File: src/rtl/branch_commit_reporter.sv
// In-order retirement of conditional branches/JALs: tracks predictions, captures
// out-of-order resolutions, emits predictor training and mispredict redirect.
module branch_commit_reporter #(
    parameter int unsigned DEPTH = 16,
    parameter int unsigned IDX_W = 4
) (
    input  logic             clk,
    input  logic             rst,
    input  logic             i_rdy,
    input  logic             i_alloc_valid,
    input  logic [31:0]      i_alloc_pc,
    input  logic             i_alloc_pred_taken,
    input  logic [31:0]      i_alloc_pred_target,
    output logic [IDX_W-1:0] o_alloc_tag,
    output logic             o_full,
    input  logic             i_res_valid,
    input  logic [IDX_W-1:0] i_res_tag,
    input  logic             i_res_taken,
    input  logic [31:0]      i_res_target,
    output logic             o_rob_commit_pc_arrived,
    output logic [31:0]      o_rob_commit_pc,
    output logic             o_hit_res,
    output logic             o_commit_taken,
    output logic             o_mispredict,
    output logic [31:0]      o_redirect_pc
);

    localparam int unsigned CNT_W = IDX_W + 1;

    logic [31:0]      r_pc          [DEPTH];
    logic             r_pred_taken  [DEPTH];
    logic [31:0]      r_pred_target [DEPTH];
    logic             r_taken       [DEPTH];
    logic [31:0]      r_target      [DEPTH];
    logic [DEPTH-1:0] r_valid;
    logic [DEPTH-1:0] r_resolved;
    logic [IDX_W-1:0] r_head;
    logic [IDX_W-1:0] r_tail;
    logic [CNT_W-1:0] r_count;

    logic             r_arrived;
    logic [31:0]      r_commit_pc;
    logic             r_hit;
    logic             r_commit_taken;
    logic             r_mispredict;
    logic [31:0]      r_redirect_pc;

    logic             w_commit;
    logic             w_hit;
    logic             w_flush;
    logic             w_alloc;
    logic             w_res;
    logic [31:0]      w_actual_next;

    // Head-of-buffer retirement decision, all from pre-edge state
    always_comb begin
        w_commit      = r_valid[r_head] & r_resolved[r_head];
        w_actual_next = r_taken[r_head] ? r_target[r_head] : 32'(r_pc[r_head] + 32'd4);
        w_hit         = (r_pred_taken[r_head] == r_taken[r_head]) &&
                        (r_pred_target[r_head] == w_actual_next);
        w_flush       = w_commit & ~w_hit;
        w_alloc       = i_alloc_valid & ~o_full;
        w_res         = i_res_valid & r_valid[i_res_tag];
    end

    assign o_full      = (r_count == CNT_W'(DEPTH));
    assign o_alloc_tag = r_tail;

    // Entry payload; no reset needed since valid/resolved gate every use
    always_ff @(posedge clk) begin
        if (!rst && i_rdy && !w_flush) begin
            if (w_alloc) begin
                r_pc[r_tail]          <= i_alloc_pc;
                r_pred_taken[r_tail]  <= i_alloc_pred_taken;
                r_pred_target[r_tail] <= i_alloc_pred_target;
            end
            if (w_res) begin
                r_taken[i_res_tag]  <= i_res_taken;
                r_target[i_res_tag] <= i_res_target;
            end
        end
    end

    // Pointers, occupancy and per-entry flags
    always_ff @(posedge clk) begin
        if (rst) begin
            r_head     <= '0;
            r_tail     <= '0;
            r_count    <= '0;
            r_valid    <= '0;
            r_resolved <= '0;
        end else if (i_rdy) begin
            if (w_flush) begin
                r_head     <= '0;
                r_tail     <= '0;
                r_count    <= '0;
                r_valid    <= '0;
                r_resolved <= '0;
            end else begin
                if (w_commit) begin
                    r_valid[r_head]    <= 1'b0;
                    r_resolved[r_head] <= 1'b0;
                    r_head             <= r_head + IDX_W'(1);
                end
                if (w_alloc) begin
                    r_valid[r_tail]    <= 1'b1;
                    r_resolved[r_tail] <= 1'b0;
                    r_tail             <= r_tail + IDX_W'(1);
                end
                if (w_res) begin
                    r_resolved[i_res_tag] <= 1'b1;
                end
                case ({w_alloc, w_commit})
                    2'b10:   r_count <= r_count + CNT_W'(1);
                    2'b01:   r_count <= r_count - CNT_W'(1);
                    default: r_count <= r_count;
                endcase
            end
        end
    end

    // Registered commit report; pulses drop whenever no commit fires
    always_ff @(posedge clk) begin
        if (rst) begin
            r_arrived      <= 1'b0;
            r_commit_pc    <= '0;
            r_hit          <= 1'b0;
            r_commit_taken <= 1'b0;
            r_mispredict   <= 1'b0;
            r_redirect_pc  <= '0;
        end else if (i_rdy) begin
            r_arrived    <= w_commit;
            r_mispredict <= w_flush;
            if (w_commit) begin
                r_commit_pc    <= r_pc[r_head];
                r_hit          <= w_hit;
                r_commit_taken <= r_taken[r_head];
            end
            if (w_flush) begin
                r_redirect_pc <= w_actual_next;
            end
        end else begin
            r_arrived    <= 1'b0;
            r_mispredict <= 1'b0;
        end
    end

    assign o_rob_commit_pc_arrived = r_arrived;
    assign o_rob_commit_pc         = r_commit_pc;
    assign o_hit_res               = r_hit;
    assign o_commit_taken          = r_commit_taken;
    assign o_mispredict            = r_mispredict;
    assign o_redirect_pc           = r_redirect_pc;

endmodule

File: config.mk
export PLATFORM = ihp-sg13g2
export DESIGN_NAME = branch_commit_reporter
export DESIGN_NICKNAME = d
export VERILOG_FILES = /design/src/rtl/branch_commit_reporter.sv
export SDC_FILE = /design/constraint.sdc
export NUM_CORES = 1
export LEC_CHECK = 0
export BUFFER_PORTS_ARGS = -buffer_cell sg13g2_buf_4
export CAP_MARGIN = 20
export CORE_ASPECT_RATIO = 1.1
export CORE_MARGIN = 20
export CORE_UTILIZATION = 43
export CTS_BUF_LIST = sg13g2_buf_8
export DETAILED_ROUTE_END_ITERATION = 12
export PLACE_DENSITY = 0.59
export SLEW_MARGIN = 30
export SYNTH_ARGS = -nofsm -noshare
export SYNTH_HDL_FRONTEND = slang
export SYNTH_SLANG_ARGS = --single-unit
File: constraint.sdc
create_clock -name clk -period 4.2 [get_ports clk]
set_input_delay 1.05 -clock clk [delete_from_list [all_inputs] [get_ports clk]]
set_output_delay 1.05 -clock clk [all_outputs]
set_load 0.02 [all_outputs]
# Yosys cells after proc, flatten, opt, wreduce, memory -nomap -nowiden
# Memory sizes are Yosys's and may differ from the RTL's. A register that Yosys moved wholly into a read port is not among the register bits.
# Cells that the tools add are included.
totals:
  in_bits: 107
  regBits: 113
  mem_bits_rw: 1568
  output_inout_bits: 73
  n_memories: 5
  wordCells: 114
mem_list:
  columns: ["memory", "depth", "word_bits", "read_ports", "rd_clocked_by_memory_dff", "wr", "line_no", "rtl"]
  rows:
  - ["r_pc", 16, 32, 1, 1, 1, "30", "logic [31:0] r_pc [DEPTH];"]
  - ["r_pred_target", 16, 32, 1, 1, 1, "32", "logic [31:0] r_pred_target [DEPTH];"]
  - ["r_target", 16, 32, 1, 1, 1, "34", "logic [31:0] r_target [DEPTH];"]
  - ["r_pred_taken", 16, 1, 1, 1, 1, "31", "logic r_pred_taken [DEPTH];"]
  - ["r_taken", 16, 1, 1, 1, 1, "33", "logic r_taken [DEPTH];"]
classes:
  n_reduce_logical: 17
  n_lt_le_gt_ge: 6
  n_eq_ne: 5
  muxes: 51
  bitwise_logic: 14
  addsub: 5
op_table:
  columns: ["cell", "count"]
  rows:
  - ["16-bit 2-to-1 mux", 16]
  - ["4-bit 2-to-1 mux", 14]
  - ["16-bit bitwise AND", 3]
  - ["32-bit by 3-bit adder with 32-bit output, second input constant", 1]
  - ["32-bit == test", 1]
  - ["32-bit 2-to-1 mux", 1]
  - ["16-bit NOT", 2]
  - ["16-bit bitwise OR", 2]
  - ["4-bit by 5-bit < comparator with 1-bit output, second input constant", 3]
  - ["1-bit binary-select mux with 4-bit select", 3]
  - ["1-bit demux with 4-bit select", 3]
  - ["4-bit by 1-bit greater-or-equal comparator with 1-bit output, second input constant", 3]
  - ["1-bit 2-to-1 mux", 12]
  - ["5-bit case mux with 2 select lines", 1]
  - ["2-bit AND reduction", 5]
  - ["4-bit by 1-bit adder with 4-bit output, second input constant", 2]
  - ["1-bit logical AND", 6]
  - ["5-bit by 1-bit adder with 5-bit output, second input constant", 1]
  - ["5-bit == test, second input constant", 1]
  - ["5-bit 2-to-1 mux", 1]
  - ["5-bit by 1-bit subtractor with 5-bit output, second input constant", 1]
  - ["1-bit bitwise AND", 4]
  - ["2-bit nonzero test", 2]
  - ["1-bit NOT", 3]
  - ["6 further kinds", 7]

# Longest topological paths before layout
# Gate-level depths: netlist of run 1.
logic_depth:
  word_depth: 18
  mapped_depth: 25
  mapped_depth_nobuf: 12

# Worst setup path after synthesis of run 1
# No wires, ideal clock.
synth_path:
  path_type: "register -> register"
  from: "register with a tool-made name"
  to: "memory r_pc[1][0]"
  stages_incl_launch_ff: 22
  t_required_ns: 4.078
  path_buffers: 10
  path_slack_ns: 1.112
  synth_period_minus_slack_ns: 3.088
  setup_ns: 0.122
  t_arrival_ns: 2.966
  path_cell_list: "dfrbpq_1 buf_16 buf_8 buf_8 buf_8 buf_4 mux4_1 mux4_1 xor2_1 nor4_1 a221oi_1 nor4_1 nand4_1 or4_1 or4_1 buf_8 buf_8 a21oi_2 buf_8 buf_16 buf_8 mux2_1"
synth_lines:
  columns: ["element", "line_no"]
  rows:
  - ["end: declaration", "30"]

==> results of run 1 <==
cells in the final DEF (no fill, tap or decap), drive strengths merged, types with 8 or more instances in the layout:
cell	count
o21ai	121
a21o	25
mux4	431
nand2b	20
nand2	196
buf	1343
and2	41
or2	10
mux2	1657
inv	21
nor4	16
nor2	116
tiehi	1685
nor2b	48
a22oi	113
dfrbpq	1685
xnor2	51
nand4	19
nor3	30
nand3	45
a21oi	118
xor2	34
a221oi	8
through the flow:
step	instance area [um2]	hold slack (ns)	TNS, ns	instances	setup slack [ns]
2_1_floorplan	161000	0.273	0	7180	1.11
3_3_place_gp	164000	0.291	-8.27	7561	-0.186
3_5_place_dp	164000	0.290	-4.90	7561	-0.134
4_1_cts	170000	0.299	0	7841	0.0273
5_1_grt	170000	0.322	-0.00118	7858	-0.00118
6_report	170000	0.300	0	7858	0.209
critical path, stage by stage (launching register included):
cell and delay, ns:
dfrbpq_1 0.19, buf_8 0.11, buf_4 0.18, buf_8 0.13, buf_1 0.29, mux4_1 0.34, a22oi_1 0.09, nand2_1 0.29
xnor2_1 0.29, o21ai_1 0.11, nand2b_1 0.10, a22oi_1 0.10, nand4_1 0.14, or4_1 0.27, or4_1 0.28, buf_2 0.16
a21oi_1 0.16, buf_2 0.16, buf_2 0.17, buf_8 0.13, mux2_1 0.16
worst max-delay path by stage:
stage          slack [ns]  depth (start not counted)               endpoint       from
6_report             0.21                         20  r_pc[6][19]$_DFFE_PP_  flip-flop
5_1_grt            -0.001                         21  r_pc[6][19]$_DFFE_PP_  flip-flop
4_1_cts              0.03                         21  r_pc[6][19]$_DFFE_PP_  flip-flop
3_5_place_dp        -0.13                         20              flip-flop  flip-flop
3_3_place_gp        -0.19                         19              flip-flop  flip-flop
2_1_floorplan        1.11                         21   r_pc[1][0]$_DFFE_PP_  flip-flop
repair_timing:
| item | in CTS | in global routing |
|---|---|---|
| pin swaps | 2 | 4 |
| cloned | 0 | 0 |
| setup buffers | 3 | 17 |
| setup endpoints to repair | 94 | 1369 |
| resized for setup | 5 | 34 |
layout make-up:
class                      instances  area [um2]
clock buffer                     273        6440
clock inverter                     4        38.1
fill                           18300      173000
inverter                          17        92.5
multi-input combinational       3124       56400
sequential                      1685       82500
tie                             1685       12200
timing repair buffer            1070       12600
metal layers:
layer	track usage, %	part of all wire [%]
Metal5	0	0.041
Metal4	0.450	3.1
Metal3	17.0	45
Metal2	24.6	52
logic make-up (layout without fill, tap and decap cells):
kind of cell	Yosys count	after routing	synth area share (%)
muxes	2088	2088	31.2
DFF	1685	1685	55.5
AOI/OAI and AO/OA	385	385	2.63
buffers and inverters	686	1364	6.65
and+or+nand+nor	566	566	3.21
xor gates and xnor gates	85	85	0.829
other	1	1685	0.00488
state kept, by name, summed over array words and instances, names as in the netlist, named ones only:
register and count:
o_alloc_tag 4, o_commit_taken 1, o_hit_res 1, o_mispredict 1, o_redirect_pc 32, o_rob_commit_pc 32, o_rob_commit_pc_arrived 1, r_count 5
r_head 4, r_pc 512, r_pred_taken 16, r_pred_target 512, r_resolved 16, r_taken 16, r_target 512, r_valid 16
power groups by stage:
stage,Combinational [mW],Sequential [mW],Clock (mW)
after floorplan,1.35,22.6,0
final,2.10,22.5,8.96
after global routing,2.28,22.5,9.61
after detailed placement,2.03,22.7,0
after CTS,2.05,22.5,9.03
after global placement,2.03,22.7,0
==> qor.yml, run 1 <==
timing:
  max_clock_freq_mhz: 251
  setup_violations: 0
  hold_violations: 0
  worst_pin_slew_ns: 0.483
  fin_skew_ns: 0.0274
  slew_headroom_pct: 80.8
  fin_crit_sh_pct: 95.0
  drv_fanout: 1
  post-route-min-period_ns: 3.99
  final_max_slew_viol_count: 0
setup_path:
  required_ns: 4.61
  rrSetupSlack_ns: 0.21
  crit_arrival_ns: 4.40
  crit_path_start_kind: "flip-flop"
  path_class: "reg -> reg"
  ff2ff_path_depth: 20
  r2r_end: "r_pc[6][19]$_DFFE_PP_"
  worstPathMaxFanout: 8
  endpoint_kind: "flip-flop"
clocking:
  cts_made_buffers: 261
  cts_buffer_depth: 4
  htreeDepth: 5
  ctsHoldBuffers: 0
  clk_latency_ns: 0.54
  cts.sinks: 1685
  root_buffer: "buf_8"
  cts_tree: "built"
  clk_pin_slew_ns: 0.03
global_routing:
  antenna_found_initial: 5
  grt_max_degree: 17
  grt_pass1_wl_um: 460000
  grt_pass1_vias: 53200
  grt_usage_pct: 10.3
  grt_overflow: 0
placement:
  numPortBuffers: 179
  dp_hpwl_um: 250000
  gp_congestion: 0.510
floorplan:
  io_pins: 180
  die_height_um: 657
  row_count: 162
  die_area_um2: 395000
  n_tap_cell: 0
  initial_utilization_pct: 43.4
  core_um2: 343000
  die_x_um: 601
routing:
  dr.pass1.iters: 6
  first_iter_violations: 2617
  ant_nets: 0
  wl_metal3_um: 145000
  wl_metal2_um: 168000
  drc: 0
  wl_metal4_um: 10100
  num_vias: 48900
  routed_wl_um: 324000
  post_drt_via_cell_ratio: 6.23
  drt-wirelength-per-cell_um: 41.3
pwr:
  powerDensity_nw_per_um2: 197
  combPwrFrac_pct: 6.3
  seqPwrFrac_pct: 67.0
  power_leakage_nw: 11900
  p_clk_share_pct: 26.7
  p_sw_mw: 5.55
  peakVddDrop_mv: 4.61
  intPower_mw: 28.0
  power_mw: 33.5
  sw_frac_of_total_pct: 16.6
logic_synthesis:
  synth_common_cells: "dfrbpq_1 (1,685), mux2_1 (1,657), mux4_1 (431)"
  synth_area_leaders: "dfrbpq_1 (55%), mux2_1 (20%), mux4_1 (11%)"
  yosysSeqAreaShare_pct: 55.5
  synth_flop_cell: "dfrbpq_1"
  yosysMostFrequentCell: "dfrbpq_1"
  synthDistinctLibCells: 36
  synth_cells: 5496
  yosysWarnings: 1
  ys_seq_elements: 1685
  avgSynthCellArea_um2: 27.1
  syn_area_um2: 149000
  synth_top_cell_by_area: "dfrbpq_1"
  yosys.area.top_type_share_pct: 55.5
min_path:
  min_to: "o_redirect_pc[15]$_SDFFE_PP0P_"
  hp-class: "reg -> reg"
  worstHoldStart: "o_redirect_pc[15]$_SDFFE_PP0P_"
  whs_path_depth: 2
cells_and_area:
  fin_util_pct: 49.6
  antennaDiodeCount: 0
  drive_gt1_share_pct: 11.1
  fin_nets: 7951
  synthToLayoutAreaGrowth_pct: 14.4
run:
  cap_violations: 0
run_status:
  run_status: "finished, violations left"
  violations: "fanout limit"
No activity file was read; power rests on OpenSTA's default activity.
==> inputs of run 2 (changes only) <==
--- a/config.mk
+++ b/config.mk
@@ -10,7 +10,7 @@
 export CORE_ASPECT_RATIO = 1.1
 export CORE_MARGIN = 20
 export CORE_UTILIZATION = 43
-export CTS_BUF_LIST = sg13g2_buf_8
+export CTS_BUF_LIST = sg13g2_buf_16
 export DETAILED_ROUTE_END_ITERATION = 12
 export PLACE_DENSITY = 0.59
 export SLEW_MARGIN = 30
==> qor.yml, run 2 (synthesized netlist as in run 1, its figures left out) <==
setup_path:
  crit_arrival_ns: 4.37  # -0.03 ns
  path_class: "reg -> reg"
  worstPathMaxFanout: 8  # unchanged
  required_ns: 4.53  # -0.08 ns
  endpoint_kind: "flip-flop"
  crit_path_start_kind: "flip-flop"
  rrSetupSlack_ns: 0.16  # -0.05 ns
global_routing:
  grt_pass1_vias: 53100  # -0.11%
  grt_usage_pct: 10.4  # +0.016 points
  grt_pass1_wl_um: 461000  # +0.20%
  grt_overflow: 0  # unchanged
  antenna_found_initial: 4  # -1
  grt_max_degree: 17  # unchanged
routing:
  wl_metal4_um: 11200  # +9.9%
  wl_metal3_um: 145000  # about the same
  top_layer_used: "Metal5"
  drt-wirelength-per-cell_um: 41.3  # +0.14%
  num_vias: 48900  # -0.049%
  drc: 0  # unchanged
  routed_wl_um: 324000  # about the same
  first_iter_violations: 2688  # +2.7%
  post_drt_via_cell_ratio: 6.23  # about the same
  wl_metal2_um: 168000  # -0.40%
  dr.pass1.iters: 5  # -1
  ant_nets: 0  # unchanged
run:
  cap_violations: 0  # unchanged
min_path:
  hp-class: "reg -> reg"
pwr:
  power_leakage_nw: 11700  # -1.4%
  peakVddDrop_mv: 4.64  # +0.74%
  powerDensity_nw_per_um2: 221  # +12%
clocking:
  root_buffer: "buf_16"
  cts_tree: "built"
  clk_pin_slew_ns: 0.03  # about the same
  htreeDepth: 5  # unchanged
  cts_made_buffers: 260  # -0.38%
  clk_latency_ns: 0.46  # -0.08 ns
  ctsHoldBuffers: 0  # unchanged
  cts_buffer_depth: 4  # unchanged
  cts.sinks: 1685  # unchanged
placement:
  numPortBuffers: 179  # unchanged
  gp_congestion: 0.510  # unchanged
  postPlaceCellArea_um2: 164000  # unchanged
  dp_cells: 7561  # unchanged
  dp_hpwl_um: 250000  # unchanged
timing:
  final_max_slew_viol_count: 0  # unchanged
  fin_crit_sh_pct: 96.2  # +1.1 points
  post-route-min-period_ns: 4.04  # +0.0477 ns
  max_clock_freq_mhz: 248  # -1.2%
  slew_headroom_pct: 80.9  # +0.15 points
  drv_fanout: 1  # unchanged
  fin_skew_ns: 0.0155  # -0.0119 ns
  worst_pin_slew_ns: 0.479  # -0.00373 ns
  hold_violations: 0  # unchanged
  setup_violations: 0  # unchanged
cells_and_area:
  multi_input_area_um2: 56400  # unchanged
  layout.cells.non_filler: 7854  # -0.051%
  finish.instance_area_um2: 176000  # +3.5%
  final_cell_mix: "tiehi (1,685), dfrbpq_1 (1,684), mux2_1 (1,657)"
  synthToLayoutAreaGrowth_pct: 18.4
  top_regs: "r_pc x512, r_pred_target x512, r_target x512"
  final_common_cell: "tiehi"
  regArea_um2: 82500  # about the same
  drive_gt1_share_pct: 11.1  # -0.018 points
  fillers: 17800  # -2.7%
  fin_nets: 7948  # -0.038%
floorplan:
  row_count: 162  # unchanged
  initial_utilization_pct: 43.4  # unchanged
  n_tap_cell: 0  # unchanged
  io_pins: 180  # unchanged
  die_x_um: 601  # unchanged
  die_area_um2: 395000  # unchanged
  die_height_um: 657  # unchanged
  core_um2: 343000  # unchanged
run_status:
  violations: "fanout limit"
  run_status: "finished, violations left"
run 2: cell count changes in the layout (fill, tap and decap cells not counted), moves of 2 or more:
cell | previous run | this run
buf_8 | 400 | 126
buf_16 | 12 | 285
buf_1 | 498 | 495
buf_2 | 162 | 164
inv_2 | 2 | 0
run 2: layer usage:
layer,GRT usage (%),vias to the layer above
Metal2,24.6,23100
Metal4,0.512,22
Metal1,-,24800
Metal3,17.0,963
Metal5,0,-
run 2: final timing paths:
path | endpoint | from | cells past startpoint
setup / recovery | r_pc[6][19]$_DFFE_PP_ | flip-flop | 20
hold / removal | o_redirect_pc[15]$_SDFFE_PP0P_ | o_redirect_pc[15]$_SDFFE_PP0P_ | 2
setup reg to reg | r_pc[6][19]$_DFFE_PP_ | flip-flop | 20
hold reg to reg | o_redirect_pc[15]$_SDFFE_PP0P_ | o_redirect_pc[15]$_SDFFE_PP0P_ | 2
run 2: repair_timing:
item,CTS,global route
cloned,0,0
setup buffers,3,15
resized for setup,5,33
setup endpoints to repair,131,1397
pin swaps,2,3
run 2: report_power, final:
part	internal, mW	switching [mW]	total [mW]
Sequential	22.4	0.159	22.5
Clock	9.45	4.94	14.4
Combinational	0.861	1.23	2.09
Total	32.7	6.33	39.0
run 2: metrics by stage:
| stage | setup TNS, ns | utilization, % | setup slack (ns) | hold WS, ns | power [mW] |
|---|---|---|---|---|---|
| 4_1_cts | 0 | 51.3 | 0.00756 | 0.297 | 39.0 |
| 3_5_place_dp | -4.90 | 47.6 | -0.134 | 0.290 | 24.7 |
| 6_report | 0 | 51.3 | 0.162 | 0.295 | 39.0 |
| 5_1_grt | -0.00382 | 51.3 | -0.00334 | 0.320 | 39.9 |
| 3_3_place_gp | -8.27 | 47.6 | -0.186 | 0.291 | 24.7 |
| 2_1_floorplan | 0 | - | 1.11 | 0.273 | 24.0 |
run 2: final cells by class:
| cell class | count | share of cell area (%) |
|---|---|---|
| sequential | 1685 | 46.8 |
| multi-input combinational | 3124 | 32.0 |
| timing repair buffer | 1068 | 7.11 |
| clock buffer | 273 | 7.03 |
| tie | 1685 | 6.94 |
| inverter | 17 | 0.0525 |
| clock inverter | 1 | 0.00618 |
| antenna | 1 | 0.00309 |
run 2: critical path, stage by stage (launching register included):
cell      delay, ns
dfrbpq_1       0.18
buf_8          0.11
buf_4          0.17
buf_8          0.13
buf_1          0.31
mux4_1         0.34
a22oi_1        0.09
nand2_1        0.29
xnor2_1        0.32
o21ai_1        0.11
nand2b_1       0.10
a22oi_1        0.10
nand4_1        0.14
or4_1          0.27
or4_1          0.28
buf_2          0.16
a21oi_1        0.16
buf_2          0.16
buf_2          0.17
buf_8          0.13
mux2_1         0.16
